$ cat src/rtl/gsim_host_if.sv
// Host/GSIM signal bundle for gsim_host: b-word stream in, GSIM drive/return, x-word stream out.
// The slave modport is the gsim_host view; the master modport is the host/GSIM-side view.
interface gsim_host_if;
    logic        s_valid;
    logic        s_ready;
    logic [15:0] s_data;
    logic        gs_in_en;
    logic [15:0] gs_b;
    logic        gs_out_valid;
    logic [31:0] gs_x;
    logic        m_valid;
    logic        m_ready;
    logic [31:0] m_data;

    modport slave (
        input  s_valid, s_data, gs_out_valid, gs_x, m_ready,
        output s_ready, gs_in_en, gs_b, m_valid, m_data
    );

    modport master (
        output s_valid, s_data, gs_out_valid, gs_x, m_ready,
        input  s_ready, gs_in_en, gs_b, m_valid, m_data
    );
endinterface

$ cat src/rtl/gsim_host.sv
// Host-side sequencer for the GSIM solver: buffers N b-words, bursts them into GSIM,
// captures the contiguous N-word x result and drains it to the host over valid/ready.
module gsim_host #(
    parameter int N           = 16,
    parameter int TIMEOUT_CYC = 4096
) (
    input  logic        clk,
    input  logic        rst_n,
    gsim_host_if.slave  bus,
    output logic        busy,
    output logic        err
);

    localparam int CW = (N > 1) ? $clog2(N) : 1;
    localparam int TW = (TIMEOUT_CYC > 1) ? $clog2(TIMEOUT_CYC) : 1;
    localparam logic [CW-1:0] LAST  = CW'(N - 1);
    localparam logic [TW-1:0] TLAST = TW'(TIMEOUT_CYC - 1);

    typedef enum logic [2:0] {
        ST_LOAD,
        ST_SEND,
        ST_WAIT,
        ST_CAPTURE,
        ST_DRAIN
    } state_e;

    state_e        state_q;
    logic [CW-1:0] wcnt_q, rcnt_q, dcnt_q;
    logic [CW-1:0] wcnt_d, rcnt_d, dcnt_d;
    logic [TW-1:0] timer_q;
    logic          s_ready_q, gs_in_en_q, m_valid_q, busy_q, err_q;
    logic [15:0]   gs_b_q;
    logic [31:0]   m_data_q;
    logic [15:0]   bbuf [N];
    logic [31:0]   xbuf [N];
    logic          s_accept, x_store, m_fire;

    assign wcnt_d = wcnt_q + CW'(1);
    assign rcnt_d = rcnt_q + CW'(1);
    assign dcnt_d = dcnt_q + CW'(1);

    assign s_accept = (state_q == ST_LOAD) && bus.s_valid && s_ready_q;
    assign x_store  = ((state_q == ST_WAIT) || (state_q == ST_CAPTURE)) && bus.gs_out_valid;
    assign m_fire   = (state_q == ST_DRAIN) && m_valid_q && bus.m_ready;

    // NOTE: the data buffers are plain storage with no reset; every word is written before it is read.
    always_ff @(posedge clk) begin
        if (s_accept) bbuf[wcnt_q] <= bus.s_data;
        if (x_store)  xbuf[rcnt_q] <= bus.gs_x;
    end

    // NOTE: every output is a flop updated here with <=, so outputs change only on the clock edge (or reset).
    always_ff @(posedge clk or negedge rst_n) begin
        if (!rst_n) begin
            state_q    <= ST_LOAD;
            wcnt_q     <= '0;
            rcnt_q     <= '0;
            dcnt_q     <= '0;
            timer_q    <= '0;
            s_ready_q  <= 1'b0;
            gs_in_en_q <= 1'b0;
            gs_b_q     <= '0;
            m_valid_q  <= 1'b0;
            m_data_q   <= '0;
            busy_q     <= 1'b0;
            err_q      <= 1'b0;
        end else begin
            case (state_q)
                ST_LOAD: begin
                    s_ready_q <= 1'b1;
                    if (s_accept) begin
                        if (wcnt_q == '0) err_q <= 1'b0;
                        if (wcnt_q == LAST) begin
                            wcnt_q     <= '0;
                            state_q    <= ST_SEND;
                            s_ready_q  <= 1'b0;
                            busy_q     <= 1'b1;
                            gs_in_en_q <= 1'b1;
                            gs_b_q     <= (wcnt_q == '0) ? bus.s_data : bbuf[0];
                        end else begin
                            wcnt_q <= wcnt_d;
                        end
                    end
                end

                // wcnt_q tracks which b-word is currently on gs_b
                ST_SEND: begin
                    if (wcnt_q == LAST) begin
                        wcnt_q     <= '0;
                        gs_in_en_q <= 1'b0;
                        gs_b_q     <= '0;
                        timer_q    <= '0;
                        state_q    <= ST_WAIT;
                    end else begin
                        wcnt_q <= wcnt_d;
                        gs_b_q <= bbuf[wcnt_d];
                    end
                end

                ST_WAIT: begin
                    if (bus.gs_out_valid) begin
                        timer_q <= '0;
                        if (N == 1) begin
                            state_q   <= ST_DRAIN;
                            m_valid_q <= 1'b1;
                            m_data_q  <= bus.gs_x;
                        end else begin
                            rcnt_q  <= CW'(1);
                            state_q <= ST_CAPTURE;
                        end
                    end else if (timer_q == TLAST) begin
                        timer_q   <= '0;
                        err_q     <= 1'b1;
                        state_q   <= ST_LOAD;
                        s_ready_q <= 1'b1;
                        busy_q    <= 1'b0;
                    end else begin
                        timer_q <= timer_q + TW'(1);
                    end
                end

                // GSIM emits its result as one unbroken burst; any gap aborts the solve
                ST_CAPTURE: begin
                    if (bus.gs_out_valid) begin
                        if (rcnt_q == LAST) begin
                            rcnt_q    <= '0;
                            dcnt_q    <= '0;
                            state_q   <= ST_DRAIN;
                            m_valid_q <= 1'b1;
                            m_data_q  <= xbuf[0];
                        end else begin
                            rcnt_q <= rcnt_d;
                        end
                    end else begin
                        rcnt_q    <= '0;
                        err_q     <= 1'b1;
                        state_q   <= ST_LOAD;
                        s_ready_q <= 1'b1;
                        busy_q    <= 1'b0;
                    end
                end

                ST_DRAIN: begin
                    if (m_fire) begin
                        if (dcnt_q == LAST) begin
                            dcnt_q    <= '0;
                            m_valid_q <= 1'b0;
                            m_data_q  <= '0;
                            state_q   <= ST_LOAD;
                            s_ready_q <= 1'b1;
                            busy_q    <= 1'b0;
                        end else begin
                            dcnt_q   <= dcnt_d;
                            m_data_q <= xbuf[dcnt_d];
                        end
                    end
                end

                default: begin
                    state_q <= ST_LOAD;
                    busy_q  <= 1'b0;
                end
            endcase
        end
    end

    assign bus.s_ready  = s_ready_q;
    assign bus.gs_in_en = gs_in_en_q;
    assign bus.gs_b     = gs_b_q;
    assign bus.m_valid  = m_valid_q;
    assign bus.m_data   = m_data_q;
    assign busy         = busy_q;
    assign err          = err_q;

endmodule

$ cat src/flat_wrapper.sv
// flat-port wrapper written by rule: the top's interface ports become plain ports
module gsim_host_flat 
#(
    parameter int N           = 16,
    parameter int TIMEOUT_CYC = 4096
)
  (clk, rst_n, busy, err, bus_s_valid, bus_s_data, bus_gs_out_valid, bus_gs_x, bus_m_ready, bus_s_ready, bus_gs_in_en, bus_gs_b, bus_m_valid, bus_m_data);
  gsim_host_if bus_i ();
  input  logic clk;
  input  logic rst_n;
  output logic busy;
  output logic err;
  input wire logic [$bits(bus_i.s_valid)-1:0] bus_s_valid;
  input wire logic [$bits(bus_i.s_data)-1:0] bus_s_data;
  input wire logic [$bits(bus_i.gs_out_valid)-1:0] bus_gs_out_valid;
  input wire logic [$bits(bus_i.gs_x)-1:0] bus_gs_x;
  input wire logic [$bits(bus_i.m_ready)-1:0] bus_m_ready;
  output wire logic [$bits(bus_i.s_ready)-1:0] bus_s_ready;
  output wire logic [$bits(bus_i.gs_in_en)-1:0] bus_gs_in_en;
  output wire logic [$bits(bus_i.gs_b)-1:0] bus_gs_b;
  output wire logic [$bits(bus_i.m_valid)-1:0] bus_m_valid;
  output wire logic [$bits(bus_i.m_data)-1:0] bus_m_data;
  assign bus_i.s_valid = bus_s_valid;
  assign bus_i.s_data = bus_s_data;
  assign bus_i.gs_out_valid = bus_gs_out_valid;
  assign bus_i.gs_x = bus_gs_x;
  assign bus_i.m_ready = bus_m_ready;
  assign bus_s_ready = bus_i.s_ready;
  assign bus_gs_in_en = bus_i.gs_in_en;
  assign bus_gs_b = bus_i.gs_b;
  assign bus_m_valid = bus_i.m_valid;
  assign bus_m_data = bus_i.m_data;
  gsim_host #(.N(N), .TIMEOUT_CYC(TIMEOUT_CYC)) u_core (.clk(clk), .rst_n(rst_n), .bus(bus_i), .busy(busy), .err(err));
endmodule
$ cat config.mk
export PLATFORM = ihp-sg13g2
export DESIGN_NAME = gsim_host_flat
export DESIGN_NICKNAME = d
export VERILOG_FILES = /design/src/rtl/gsim_host_if.sv /design/src/rtl/gsim_host.sv /design/src/flat_wrapper.sv
export SDC_FILE = /design/constraint.sdc
export NUM_CORES = 1
export LEC_CHECK = 0
export BUFFER_PORTS_ARGS = -buffer_cell sg13g2_buf_4
export CORE_ASPECT_RATIO = 0.5
export CORE_UTILIZATION = 50
export DETAILED_ROUTE_END_ITERATION = 12
export GPL_ROUTABILITY_DRIVEN = 0
export PLACE_DENSITY_LB_ADDON = 0.05
export SYNTH_ARGS = -nofsm -noshare
export SYNTH_HDL_FRONTEND = slang
export SYNTH_SLANG_ARGS = --single-unit
$ cat constraint.sdc
create_clock -name clk -period 1.4 [get_ports clk]
set_clock_uncertainty 0.2 [all_clocks]
set_input_delay 0 -clock clk [delete_from_list [all_inputs] [get_ports clk]]
set_output_delay 0 -clock clk [all_outputs]
set_load 0.02 [all_outputs]
==> run_summary.xml, run 1 <==
<?xml version="1.0" encoding="UTF-8"?>
<metrics>
  <group name="critical_path">
    <metric name="critPathSlowestCell" unit="">sg13g2_dfrbpq_2</metric>
    <metric name="worstPathCellList" unit="">buf_8 &gt; nor3_2 &gt; nand2_2 &gt; nor3_2 &gt; nand2_2 &gt; buf_8 &gt; buf_8 &gt; buf_8 &gt; mux2_1</metric>
    <metric name="cell_type_with_the_highest_occurrence_count_on_the_critical_path" unit="">sg13g2_buf_8</metric>
    <metric name="reg2reg_to" unit="">u_core.bbuf[3][2]</metric>
    <metric name="reg2reg_depth" unit="">9</metric>
    <metric name="cp_data_arrival_time" unit="ns">1.60</metric>
    <metric name="critical_path_depth" unit="">9</metric>
    <metric name="critical_path.n_buffers_inverters" unit="">4</metric>
    <metric name="timing.setup.critical_path_class" unit="">register to register</metric>
    <metric name="slowest_delay" unit="ns">0.20</metric>
    <metric name="timing.critical_path.required" unit="ns">1.44</metric>
    <metric name="endpoint_kind" unit="">register</metric>
    <metric name="rr_startpoint" unit="">u_core.state_q[1]</metric>
    <metric name="path_delay_family" unit="">simple AND/OR/NAND/NOR gates</metric>
    <metric name="worstPathMaxFanout" unit="">5</metric>
    <metric name="setup.reg_to_reg.worst_slack" unit="ns">-0.16</metric>
    <metric name="crit_path_start_kind" unit="">register</metric>
  </group>
  <group name="timing">
    <metric name="timing_hold_violations_final" unit="">0</metric>
    <metric name="grt_setup_unrepaired" unit="">true</metric>
    <metric name="setup_violations" unit="">700</metric>
    <metric name="layout_setup_ws" unit="ns">-0.156</metric>
    <metric name="final_max_slew_viol_count" unit="">0</metric>
    <metric name="final_period_minus_worst_setup_slack" unit="ns">1.56</metric>
    <metric name="fmax" unit="MHz">643</metric>
    <metric name="timing.slew.headroom" unit="">0.873</metric>
    <metric name="timing_worst_slew_pin_value" unit="ns">0.318</metric>
    <metric name="final.period_utilization" unit="">1.11</metric>
    <metric name="fanout_violations" unit="">1</metric>
    <metric name="finalSetupTns" unit="ns">-46.06</metric>
  </group>
  <group name="final_layout">
    <metric name="final_layout_size_suffix_gt1_frac" unit="">0.178</metric>
    <metric name="core_occupancy_in_the_finished_layout" unit="">0.664</metric>
    <metric name="finish.cell_count_without_fillers" unit="">4087</metric>
    <metric name="diodes" unit="">0</metric>
    <metric name="final_nets" unit="">4136</metric>
    <metric name="area.growth.synth_to_final" unit="%">31.7</metric>
  </group>
  <group name="flow_run">
    <metric name="max_capacitance_violation_total" unit="">0</metric>
  </group>
  <group name="min_path">
    <metric name="min_delay_path_depth" unit="">2</metric>
    <metric name="timing.hold.worst_endpoint" unit="">u_core.timer_q[11]</metric>
    <metric name="hold_path_startpoint" unit="">u_core.timer_q[11]</metric>
    <metric name="hp-class" unit="">register to register</metric>
  </group>
  <group name="logic_synthesis">
    <metric name="synth_commonest_cells" unit="">848 x sg13g2_dfrbpq_1, 818 x sg13g2_mux2_1, 214 x sg13g2_mux4_1, 117 x sg13g2_buf_1, 75 x sg13g2_nand2_1</metric>
    <metric name="synth-warning-count" unit="">1</metric>
    <metric name="area_fraction_in_compound_gates_after_synthesis" unit="">0.0205</metric>
    <metric name="syn-cell-area" unit="µm²">73200</metric>
    <metric name="synth_xor_area_frac" unit="">0.00317</metric>
    <metric name="ys.flop_type" unit="">sg13g2_dfrbpq_1</metric>
    <metric name="synth.lib_cells_used.distinct" unit="">39</metric>
    <metric name="share_of_yosys_cell_area_claimed_by_the_top_area_cell_type" unit="">0.568</metric>
    <metric name="syn_inst" unit="">2633</metric>
    <metric name="synth.mux.area_fraction" unit="">0.314</metric>
    <metric name="synthesis.area_per_instance" unit="µm²">27.8</metric>
    <metric name="flip_flop_and_latch_count_after_synthesis" unit="">848</metric>
    <metric name="synth_sequential_area_ratio" unit="">0.568</metric>
    <metric name="synth_largest_area_cell" unit="">sg13g2_dfrbpq_1</metric>
    <metric name="synth_most_common_cell" unit="">sg13g2_dfrbpq_1</metric>
    <metric name="netlist_top_cells_area" unit="">sg13g2_dfrbpq_1 57%, sg13g2_mux2_1 20%, sg13g2_mux4_1 11%, sg13g2_buf_8 2.4%, sg13g2_buf_1 1.2%</metric>
    <metric name="yosys.area_share.simple" unit="">0.0304</metric>
    <metric name="synth_comb_area_leader" unit="">multiplexers</metric>
  </group>
  <group name="drt">
    <metric name="firstDrtPassIters" unit="">5</metric>
    <metric name="dr_wl_metal4" unit="µm">960</metric>
    <metric name="detailedRoute.firstIterationViolations" unit="">1013</metric>
    <metric name="detail_route.wirelength" unit="µm">141000</metric>
    <metric name="detail_route.vias_per_cell" unit="">5.87</metric>
    <metric name="postRouteAntennaNets" unit="">0</metric>
    <metric name="wirelength_metal2" unit="µm">74900</metric>
    <metric name="routed_via_count" unit="">24000</metric>
    <metric name="wl_per_cell" unit="µm">34.5</metric>
    <metric name="dr_wl_metal3" unit="µm">65100</metric>
    <metric name="remaining_drc_errors" unit="">0</metric>
  </group>
  <group name="global_route">
    <metric name="number_of_antenna_violations_at_the_first_check_in_global_routing" unit="">0</metric>
    <metric name="first_global_vias" unit="">26600</metric>
    <metric name="grt_usage" unit="">0.102</metric>
    <metric name="maximum_number_of_pins_on_one_net_before_global_route_repair" unit="">17</metric>
    <metric name="globalRoute.totalOverflow" unit="">0</metric>
    <metric name="wire_length_of_the_first_global_routing_pass" unit="µm">208000</metric>
  </group>
  <group name="pwr">
    <metric name="power_leakage" unit="µW">3.96</metric>
    <metric name="ir_drop" unit="V">0.0126</metric>
    <metric name="power_density" unit="nW/µm²">560</metric>
  </group>
  <group name="clock_tree">
    <metric name="clockRootBuffer" unit="">sg13g2_buf_16</metric>
    <metric name="clkLatencyLatePin" unit="ns">0.36</metric>
    <metric name="clkSinkCount" unit="">848</metric>
    <metric name="cts_tree" unit="">done</metric>
    <metric name="cts_max_level" unit="">4</metric>
    <metric name="clock_tree.buffer_depth" unit="">3</metric>
    <metric name="cts_buffer_count" unit="">123</metric>
    <metric name="clk_transition_reported_paths" unit="ns">0.03</metric>
  </group>
  <group name="outcome">
    <metric name="violations_in_the_final_reports" unit="">fanout limit, setup timing</metric>
    <metric name="status" unit="">finished with violations</metric>
  </group>
  <group name="floorplan">
    <metric name="tapCellCount" unit="">0</metric>
    <metric name="floorplan.initialDensity" unit="">0.505</metric>
    <metric name="width_of_the_die" unit="µm">576</metric>
    <metric name="die_height" unit="µm">306</metric>
    <metric name="io_pins" unit="">106</metric>
    <metric name="floorplan.rows" unit="">71</metric>
    <metric name="design.die.area" unit="µm²">176000</metric>
    <metric name="core_region_area" unit="µm²">145000</metric>
  </group>
  <group name="place">
    <metric name="dpl.hpwl" unit="µm">100000</metric>
    <metric name="numPortBuffers" unit="">105</metric>
    <metric name="place_inst" unit="">3746</metric>
  </group>
</metrics>
==> worst min-delay path: cells and delay by family (launching register included) <==
family,cells,cell delay (ns)
AOI/OAI and AO/OA,2,0.08
DFF,1,0.18
==> cells in the final DEF, fill, tap and decap left out, types with 47 or more instances in the layout <==
cell	Yosys	routed
sg13g2_dlygate4sd3_1	0	90
sg13g2_buf_16	13	257
sg13g2_nand2_1	75	65
sg13g2_a21oi_1	51	47
sg13g2_buf_8	74	174
sg13g2_buf_2	66	67
sg13g2_buf_4	45	132
sg13g2_dfrbpq_1	848	839
sg13g2_mux2_1	818	818
sg13g2_tiehi	1	768
sg13g2_buf_1	117	282
sg13g2_mux4_1	214	214
==> stage by stage <==
stage | hold WS, ns | setup slack (ns) | total power [µW] | instance area [µm²]
final | 0.0920 | -0.156 | 54000 | 96400
after CTS | 0.00759 | -0.126 | 54100 | 94600
after global placement | 0.00426 | -0.263 | 33500 | 84100
after floorplan | -0.103 | -0.00447 | 33200 | 79300
after global routing | 0.0198 | -0.195 | 55100 | 96400
after detailed placement | 0.00554 | -0.257 | 33500 | 84100
==> sequential cells by signal (all words and copies together) (netlist names) <==
| signal | cells |
|---|---|
| u_core.bus.gs_in_en | 1 |
| u_core.xbuf | 512 |
| u_core.bus.gs_b | 16 |
| u_core.bus.s_ready | 1 |
| u_core.bus.m_valid | 1 |
| u_core.state_q | 3 |
| u_core.busy | 1 |
| u_core.err | 1 |
| u_core.timer_q | 12 |
| u_core.bbuf | 256 |
| u_core.bus.m_data | 32 |
| u_core.dcnt_q | 4 |
| u_core.wcnt_q | 4 |
| u_core.rcnt_q | 4 |
==> where the power goes <==
part,internal [µW],switching [µW],total (µW)
clock network,13400,7250,20600
logic,271,554,826
registers,32600,0.346,32600
total,46200,7800,54000
==> layer usage <==
metal   GRT usage  up-vias  part of all wire
Metal1          -    12700                 -
Metal2      0.237    11100              0.53
Metal3      0.174      163              0.46
Metal4          0        0            0.0068
Metal5          0        -                 0
==> layout make-up <==
| type | count | area [µm²] |
|---|---|---|
| clock buffer | 129 | 5850 |
| fill | 6168 | 48700 |
| inverter | 45 | 252 |
| multi-input combinational | 1424 | 27200 |
| sequential | 848 | 41600 |
| tie | 768 | 5570 |
| timing repair buffer | 873 | 16000 |
==> worst max-delay path by stage <==
stage,start,endpoint
finish,u_core.state_q[1],u_core.bbuf[3][2]
CTS,u_core.dcnt_q[1],u_core.bus.m_data[18]
global placement,u_core.state_q[1],u_core.bus.m_data[18]
floorplan,u_core.dcnt_q[0],u_core.bus.m_data[13]
global route,u_core.state_q[1],u_core.xbuf[15][7]
detailed placement,u_core.state_q[1],u_core.bus.m_data[18]
==> what timing repair did <==
action / CTS / global route
endpoints found under the hold margin: 852 / 1
pin swaps: 81 / 52
setup buffers: 74 / 62
resized for setup: 240 / 127
setup endpoints to repair: 802 / 826
hold buffers: 89 / 1
==> cells by family after synthesis <==
group	count (synthesis)
xor+xnor	16
other cells	1
buf+inv	360
compound gates	136
flops	848
mux	1032
simple gates	240
(Power assumes the default switching activity.)
==> run 2, diff against run 1 <==
--- a/config.mk
+++ b/config.mk
@@ -13,2 +13,4 @@
 export PLACE_DENSITY_LB_ADDON = 0.05
+export RECOVER_POWER = 50
+export SLEW_MARGIN = 30
 export SYNTH_ARGS = -nofsm -noshare
--- a/constraint.sdc
+++ b/constraint.sdc
@@ -4,2 +4,2 @@
 set_output_delay 0 -clock clk [all_outputs]
-set_load 0.02 [all_outputs]
+set_load 0.01 [all_outputs]
==> run 2 against run 1 <==
  * The run still ends with fanout limit, setup timing unresolved
  * Sequential share of layout area increased by 0.063 points
  * Global-route usage decreased by 0.17 points
  * Worst hold slack got worse by 0.043 ns
  * Routed wire length decreased by 2.0%
  * Non-clock buffer count decreased by 12
  * Die area unchanged
  * Cell area decreased by 0.14%
  * Combinational power increased by 1%
  * First-iteration DRC count decreased by 18%
  * Clock-buffer cell count unchanged
  * Via count increased by 0.45%
  * Critical path type unchanged
  * Largest cell class unchanged
  * Largest power group unchanged
==> run_summary.xml, run 2 (synthesis gave the netlist of run 1 again) <==
<?xml version="1.0" encoding="UTF-8"?>
<metrics>
  <group name="place">
    <metric name="place_inst" unit="">3753</metric>
    <metric name="numPortBuffers" unit="">105</metric>
    <metric name="dpl.hpwl" unit="µm">100000</metric>
  </group>
  <group name="timing">
    <metric name="timing_hold_violations_final" unit="">0</metric>
    <metric name="fmax" unit="MHz">633</metric>
    <metric name="final_max_slew_viol_count" unit="">0</metric>
    <metric name="setup_violations" unit="">692</metric>
    <metric name="finalSetupTns" unit="ns">-44.22</metric>
    <metric name="final.period_utilization" unit="">1.13</metric>
    <metric name="fanout_violations" unit="">1</metric>
    <metric name="layout_setup_ws" unit="ns">-0.179</metric>
    <metric name="final_period_minus_worst_setup_slack" unit="ns">1.58</metric>
    <metric name="timing.hold.ws" unit="ns">0.0493</metric>
    <metric name="grt_setup_unrepaired" unit="">true</metric>
    <metric name="timing.slew.headroom" unit="">0.870</metric>
    <metric name="timing_worst_slew_pin_value" unit="ns">0.325</metric>
  </group>
  <group name="final_layout">
    <metric name="final_cell_mix" unit="">838 x sg13g2_dfrbpq_1, 818 x sg13g2_mux2_1, 768 x sg13g2_tiehi</metric>
    <metric name="layout.cells.most_common" unit="">sg13g2_dfrbpq_1</metric>
    <metric name="finish.cell_count_without_fillers" unit="">4075</metric>
    <metric name="diodes" unit="">0</metric>
    <metric name="fillers" unit="">6136</metric>
    <metric name="area.growth.synth_to_final" unit="%">31.5</metric>
    <metric name="final_nets" unit="">4124</metric>
    <metric name="registers.top_by_ff_count" unit="">u_core.xbuf</metric>
    <metric name="final_layout_size_suffix_gt1_frac" unit="">0.176</metric>
    <metric name="largest_reg_flops" unit="">512</metric>
  </group>
  <group name="clock_tree">
    <metric name="clkSinkCount" unit="">848</metric>
    <metric name="clk_transition_reported_paths" unit="ns">0.03</metric>
    <metric name="cts_max_level" unit="">4</metric>
    <metric name="clkLatencyLatePin" unit="ns">0.37</metric>
    <metric name="clock_tree.buffer_depth" unit="">3</metric>
    <metric name="cts_tree" unit="">done</metric>
    <metric name="cts_buffer_count" unit="">123</metric>
    <metric name="clockRootBuffer" unit="">sg13g2_buf_16</metric>
  </group>
  <group name="drt">
    <metric name="postRouteAntennaNets" unit="">0</metric>
    <metric name="remaining_drc_errors" unit="">0</metric>
    <metric name="detail_route.vias_per_cell" unit="">5.91</metric>
    <metric name="firstDrtPassIters" unit="">5</metric>
    <metric name="detail_route.wirelength" unit="µm">138000</metric>
    <metric name="detailedRoute.firstIterationViolations" unit="">831</metric>
    <metric name="wl_per_cell" unit="µm">33.9</metric>
    <metric name="routed_via_count" unit="">24100</metric>
  </group>
  <group name="pwr">
    <metric name="power_density" unit="nW/µm²">561</metric>
    <metric name="power_leakage" unit="µW">3.97</metric>
    <metric name="ir_drop" unit="V">0.0144</metric>
  </group>
  <group name="outcome">
    <metric name="status" unit="">finished with violations</metric>
    <metric name="violations_in_the_final_reports" unit="">fanout limit, setup timing</metric>
  </group>
  <group name="critical_path">
    <metric name="endpoint_kind" unit="">register</metric>
    <metric name="cp_data_arrival_time" unit="ns">1.62</metric>
    <metric name="crit_path_start_kind" unit="">register</metric>
    <metric name="timing.setup.critical_path_class" unit="">register to register</metric>
    <metric name="timing.critical_path.required" unit="ns">1.44</metric>
    <metric name="worstPathMaxFanout" unit="">5</metric>
  </group>
  <group name="flow_run">
    <metric name="max_capacitance_violation_total" unit="">0</metric>
  </group>
  <group name="floorplan">
    <metric name="width_of_the_die" unit="µm">576</metric>
    <metric name="die_height" unit="µm">306</metric>
    <metric name="design.die.area" unit="µm²">176000</metric>
    <metric name="io_pins" unit="">106</metric>
    <metric name="core_region_area" unit="µm²">145000</metric>
    <metric name="floorplan.rows" unit="">71</metric>
    <metric name="floorplan.initialDensity" unit="">0.505</metric>
    <metric name="tapCellCount" unit="">0</metric>
  </group>
  <group name="global_route">
    <metric name="number_of_antenna_violations_at_the_first_check_in_global_routing" unit="">0</metric>
    <metric name="wire_length_of_the_first_global_routing_pass" unit="µm">206000</metric>
    <metric name="first_global_vias" unit="">26800</metric>
    <metric name="globalRoute.totalOverflow" unit="">0</metric>
    <metric name="grt_usage" unit="">0.0998</metric>
    <metric name="maximum_number_of_pins_on_one_net_before_global_route_repair" unit="">17</metric>
  </group>
  <group name="min_path">
    <metric name="hp-class" unit="">primary input to register</metric>
  </group>
</metrics>
==> run 2: cell count changes in the layout (fill, tap and decap cells not counted), moves of 3 or more <==
| cell | before | now |
|---|---|---|
| sg13g2_buf_8 | 174 | 161 |
| sg13g2_buf_1 | 282 | 270 |
| sg13g2_dlygate4sd3_1 | 90 | 100 |
| sg13g2_nand2_1 | 65 | 70 |
| sg13g2_nand2_2 | 22 | 17 |
| sg13g2_buf_4 | 132 | 135 |
==> run 2: metrics by stage <==
step	setup slack (ns)	instance area [µm²]	power, µW	util
floorplan	-0.00447	79300	33200	-
detailed placement	-0.203	84400	33500	0.582
global route	-0.235	96200	55100	0.663
CTS	-0.137	94000	54200	0.648
finish	-0.179	96200	54000	0.663
global placement	-0.209	84400	33500	0.582
==> run 2: metal layers <==
layer	wire, µm	GRT usage	up-vias
Metal4	1130	0.000520	0
Metal2	72000	0.228	11200
Metal1	-	-	12700
Metal3	65000	0.175	184
Metal5	0	0	-
==> run 2: worst max-delay path, stage by stage, from the launching register on <==
cell and delay, ns:
sg13g2_dfrbpq_2 0.20, sg13g2_buf_8 0.10, sg13g2_buf_8 0.08, sg13g2_nand2_2 0.03, sg13g2_xor2_1 0.15, sg13g2_buf_2 0.15
sg13g2_buf_8 0.10, sg13g2_buf_1 0.13, sg13g2_mux4_1 0.15, sg13g2_a221oi_1 0.13, sg13g2_a21oi_1 0.06
==> run 2: what timing repair did <==
| action | CTS | global route |
|---|---|---|
| pin swaps | 47 | 55 |
| setup buffers | 43 | 58 |
| endpoints found under the hold margin | 872 | 0 |
| hold buffers | 100 | 0 |
| gates resized for setup | 165 | 186 |
| setup endpoints to repair | 720 | 798 |
==> run 2: final cells by class <==
type | instances | area [µm²] | area share
timing repair buffer | 861 | 15800 | 0.164
clock buffer | 129 | 5850 | 0.0608
sequential | 848 | 41600 | 0.432
inverter | 45 | 250 | 0.00260
multi-input combinational | 1424 | 27200 | 0.283
tie | 768 | 5570 | 0.0579
==> run 2: power by group <==
group | internal, µW | switching [µW]
clock network | 13400 | 7230
registers | 32600 | 0.335
logic | 281 | 556
total | 46200 | 7790
==> run 2: final timing paths <==
| kind | start | endpoint | slack [ns] | depth (start not counted) |
|---|---|---|---|---|
| max | u_core.dcnt_q[0] | u_core.bus.m_data[8] | -0.18 | 10 |
| min | bus_gs_x[1] | u_core.xbuf[1][1] | 0.05 | 3 |
| max reg2reg | u_core.dcnt_q[0] | u_core.bus.m_data[8] | -0.18 | 10 |
| min reg2reg | u_core.timer_q[11] | u_core.timer_q[11] | 0.09 | 2 |
| max in group asynchronous | rst_n | u_core.bus.m_data[30] | 0.08 | 4 |
| min in group asynchronous | rst_n | u_core.bus.m_valid | 0.25 | 2 |
==> run 3, diff against run 2 <==
CELL_PAD_IN_SITES_DETAIL_PLACEMENT = 2   (was default)
CELL_PAD_IN_SITES_GLOBAL_PLACEMENT = 2   (was default)
CORE_UTILIZATION = 43   (was 50)
PLACE_DENSITY = 0.88   (was default)
PLACE_DENSITY_LB_ADDON = default   (was 0.05)
==> run 3 against run 2 <==
  * The run still ends with fanout limit, setup timing unresolved
  * Non-clock buffer count is 90 higher
  * Die area is 15% higher
  * Combinational power is 31% higher
  * Cell area is 3.0% higher
  * Clock-buffer cell count stayed put
  * Largest cell class unchanged
  * Maximum frequency is 15% lower
  * Sequential power hardly changed
==> run_summary.xml, run 3 (synthesis gave the netlist of run 1 again) <==
<?xml version="1.0" encoding="UTF-8"?>
<metrics>
  <group name="min_path">
    <metric name="hp-class" unit="">register to register</metric>
    <metric name="hold_path_startpoint" unit="">u_core.busy</metric>
  </group>
  <group name="critical_path">
    <metric name="critPathSlowestCell" unit="">sg13g2_dfrbpq_2</metric>
    <metric name="slowest_delay" unit="ns">0.24</metric>
    <metric name="rr_startpoint" unit="">u_core.state_q[1]</metric>
    <metric name="worstPathMaxFanout" unit="">7</metric>
    <metric name="cp_data_arrival_time" unit="ns">1.93</metric>
    <metric name="endpoint_kind" unit="">register</metric>
    <metric name="cell_type_with_the_highest_occurrence_count_on_the_critical_path" unit="">sg13g2_buf_8</metric>
    <metric name="timing.critical_path.required" unit="ns">1.47</metric>
    <metric name="timing.setup.critical_path_class" unit="">register to register</metric>
    <metric name="crit_startpoint" unit="">u_core.state_q[1]</metric>
    <metric name="crit_path_start_kind" unit="">register</metric>
    <metric name="worstPathCellList" unit="">buf_8 &gt; nor2b_2 &gt; and2_2 &gt; nand2_2 &gt; buf_2 &gt; nor2_2 &gt; buf_8 &gt; buf_1 &gt; buf_8 &gt; mux2_1</metric>
  </group>
  <group name="final_layout">
    <metric name="registers.top_by_ff_count" unit="">u_core.xbuf</metric>
    <metric name="area.growth.synth_to_final" unit="%">35.5</metric>
    <metric name="core_occupancy_in_the_finished_layout" unit="">0.592</metric>
    <metric name="largest_reg_flops" unit="">512</metric>
    <metric name="multiInputGateArea" unit="µm²">27300</metric>
    <metric name="sequential_cell_area" unit="µm²">41600</metric>
    <metric name="finish.cell_count_without_fillers" unit="">4165</metric>
    <metric name="final_layout_size_suffix_gt1_frac" unit="">0.203</metric>
    <metric name="fillers" unit="">8268</metric>
    <metric name="final_nets" unit="">4214</metric>
    <metric name="final_cell_mix" unit="">837 x sg13g2_dfrbpq_1, 814 x sg13g2_mux2_1, 768 x sg13g2_tiehi</metric>
    <metric name="layout.cells.most_common" unit="">sg13g2_dfrbpq_1</metric>
    <metric name="diodes" unit="">0</metric>
  </group>
  <group name="drt">
    <metric name="routed_via_count" unit="">31200</metric>
    <metric name="firstDrtPassIters" unit="">5</metric>
    <metric name="detailedRoute.firstIterationViolations" unit="">2909</metric>
    <metric name="detail_route.wirelength" unit="µm">253000</metric>
    <metric name="remaining_drc_errors" unit="">0</metric>
    <metric name="detail_route.vias_per_cell" unit="">7.50</metric>
    <metric name="postRouteAntennaNets" unit="">0</metric>
    <metric name="wl_per_cell" unit="µm">60.8</metric>
  </group>
  <group name="flow_run">
    <metric name="max_capacitance_violation_total" unit="">0</metric>
  </group>
  <group name="timing">
    <metric name="final_period_minus_worst_setup_slack" unit="ns">1.86</metric>
    <metric name="timing.slew.headroom" unit="">0.818</metric>
    <metric name="fmax" unit="MHz">538</metric>
    <metric name="final_max_slew_viol_count" unit="">0</metric>
    <metric name="fanout_violations" unit="">1</metric>
    <metric name="finalSetupTns" unit="ns">-266.09</metric>
    <metric name="final.period_utilization" unit="">1.33</metric>
    <metric name="timing_hold_violations_final" unit="">0</metric>
    <metric name="grt_setup_unrepaired" unit="">true</metric>
    <metric name="layout_setup_ws" unit="ns">-0.459</metric>
    <metric name="setup_violations" unit="">855</metric>
    <metric name="timing_worst_slew_pin_value" unit="ns">0.457</metric>
  </group>
  <group name="floorplan">
    <metric name="width_of_the_die" unit="µm">618</metric>
    <metric name="floorplan.rows" unit="">76</metric>
    <metric name="die_height" unit="µm">327</metric>
    <metric name="design.die.area" unit="µm²">202000</metric>
    <metric name="floorplan.initialDensity" unit="">0.437</metric>
    <metric name="tapCellCount" unit="">0</metric>
    <metric name="io_pins" unit="">106</metric>
    <metric name="core_region_area" unit="µm²">167000</metric>
  </group>
  <group name="pwr">
    <metric name="power_density" unit="nW/µm²">562</metric>
    <metric name="ir_drop" unit="V">0.0161</metric>
    <metric name="power_leakage" unit="µW">5.23</metric>
  </group>
  <group name="clock_tree">
    <metric name="clkSinkCount" unit="">848</metric>
    <metric name="cts_tree" unit="">done</metric>
    <metric name="cts_max_level" unit="">4</metric>
    <metric name="clkLatencyLatePin" unit="ns">0.39</metric>
    <metric name="cts_buffer_count" unit="">123</metric>
    <metric name="clock_tree.buffer_depth" unit="">3</metric>
    <metric name="clk_transition_reported_paths" unit="ns">0.03</metric>
    <metric name="clockRootBuffer" unit="">sg13g2_buf_16</metric>
  </group>
  <group name="outcome">
    <metric name="status" unit="">finished with violations</metric>
    <metric name="violations_in_the_final_reports" unit="">fanout limit, setup timing</metric>
  </group>
  <group name="place">
    <metric name="numPortBuffers" unit="">105</metric>
    <metric name="dpl.hpwl" unit="µm">121000</metric>
    <metric name="pre_cts_ws" unit="ns">-0.316</metric>
    <metric name="place_inst" unit="">3747</metric>
  </group>
  <group name="global_route">
    <metric name="wire_length_of_the_first_global_routing_pass" unit="µm">316000</metric>
    <metric name="globalRoute.totalOverflow" unit="">0</metric>
    <metric name="maximum_number_of_pins_on_one_net_before_global_route_repair" unit="">17</metric>
    <metric name="first_global_vias" unit="">31200</metric>
    <metric name="grt_usage" unit="">0.142</metric>
    <metric name="number_of_antenna_violations_at_the_first_check_in_global_routing" unit="">1</metric>
  </group>
</metrics>
[run 3: changes by cell type in the layout (fill, tap and decap cells not counted), sizes merged]
cell         delta
dlygate4sd2     -1
buf            +98
dlygate4sd3     -7
[run 3: power breakdown]
part | switching [µW] | internal (µW) | total, µW
clock network | 8660 | 13400 | 22100
registers | 0.439 | 32500 | 32500
logic | 833 | 268 | 1100
[run 3: path summary, 6_finish.rpt]
| path | endpoint | slack, ns | cells past startpoint |
|---|---|---|---|
| max in group asynchronous | u_core.bus.gs_b[5] | -0.02 | 4 |
| worst max-delay path | u_core.xbuf[5][1] | -0.46 | 10 |
| worst min-delay path | u_core.busy | 0.10 | 2 |
| min in group asynchronous | u_core.bus.m_data[12] | 0.42 | 2 |
| worst max register to register | u_core.xbuf[5][1] | -0.46 | 10 |
| worst min register to register | u_core.busy | 0.10 | 2 |
[run 3: timing repair]
| item | CTS | global route |
|---|---|---|
| cloned | 0 | 0 |
| pin swaps | 92 | 78 |
| hold buffers | 92 | 1 |
| setup buffers | 119 | 120 |
| gates resized for setup | 381 | 232 |
| endpoints found under the hold margin | 870 | 4 |
| setup endpoints to repair | 840 | 846 |
[run 3: critical path: cells and delay by family, from the launching register on]
kind | cells | cell delay [ns]
DFF | 1 | 0.24
muxes | 1 | 0.17
and+or+nand+nor | 4 | 0.54
buffers and inverters | 5 | 0.58
[run 3: cell type report]
class,count,share of cell area
clock buffer,129,0.0590
timing repair buffer,951,0.188
tie,768,0.0562
sequential,848,0.419
inverter,45,0.00265
multi-input combinational,1424,0.275
[run 3: per-layer routing]
metal | wire, µm | part of all wire | track usage | up-vias
Metal2 | 142000 | 0.56 | 0.381 | 16800
Metal1 | - | - | - | 12900
Metal4 | 16300 | 0.064 | 0.0103 | 10
Metal3 | 95000 | 0.38 | 0.193 | 1581
Metal5 | 77 | 0.00030 | 0 | -
[run 3: through the flow]
| stage | power, µW | hold slack, ns | cell area [µm²] |
|---|---|---|---|
| after CTS | 54500 | 0.00589 | 96400 |
| after global placement | 33400 | 0.00154 | 84100 |
| after global routing | 56500 | -0.0210 | 99100 |
| final | 55700 | 0.100 | 99100 |
| after detailed placement | 33500 | 0.00760 | 84100 |
| after floorplan | 33200 | -0.103 | 79300 |
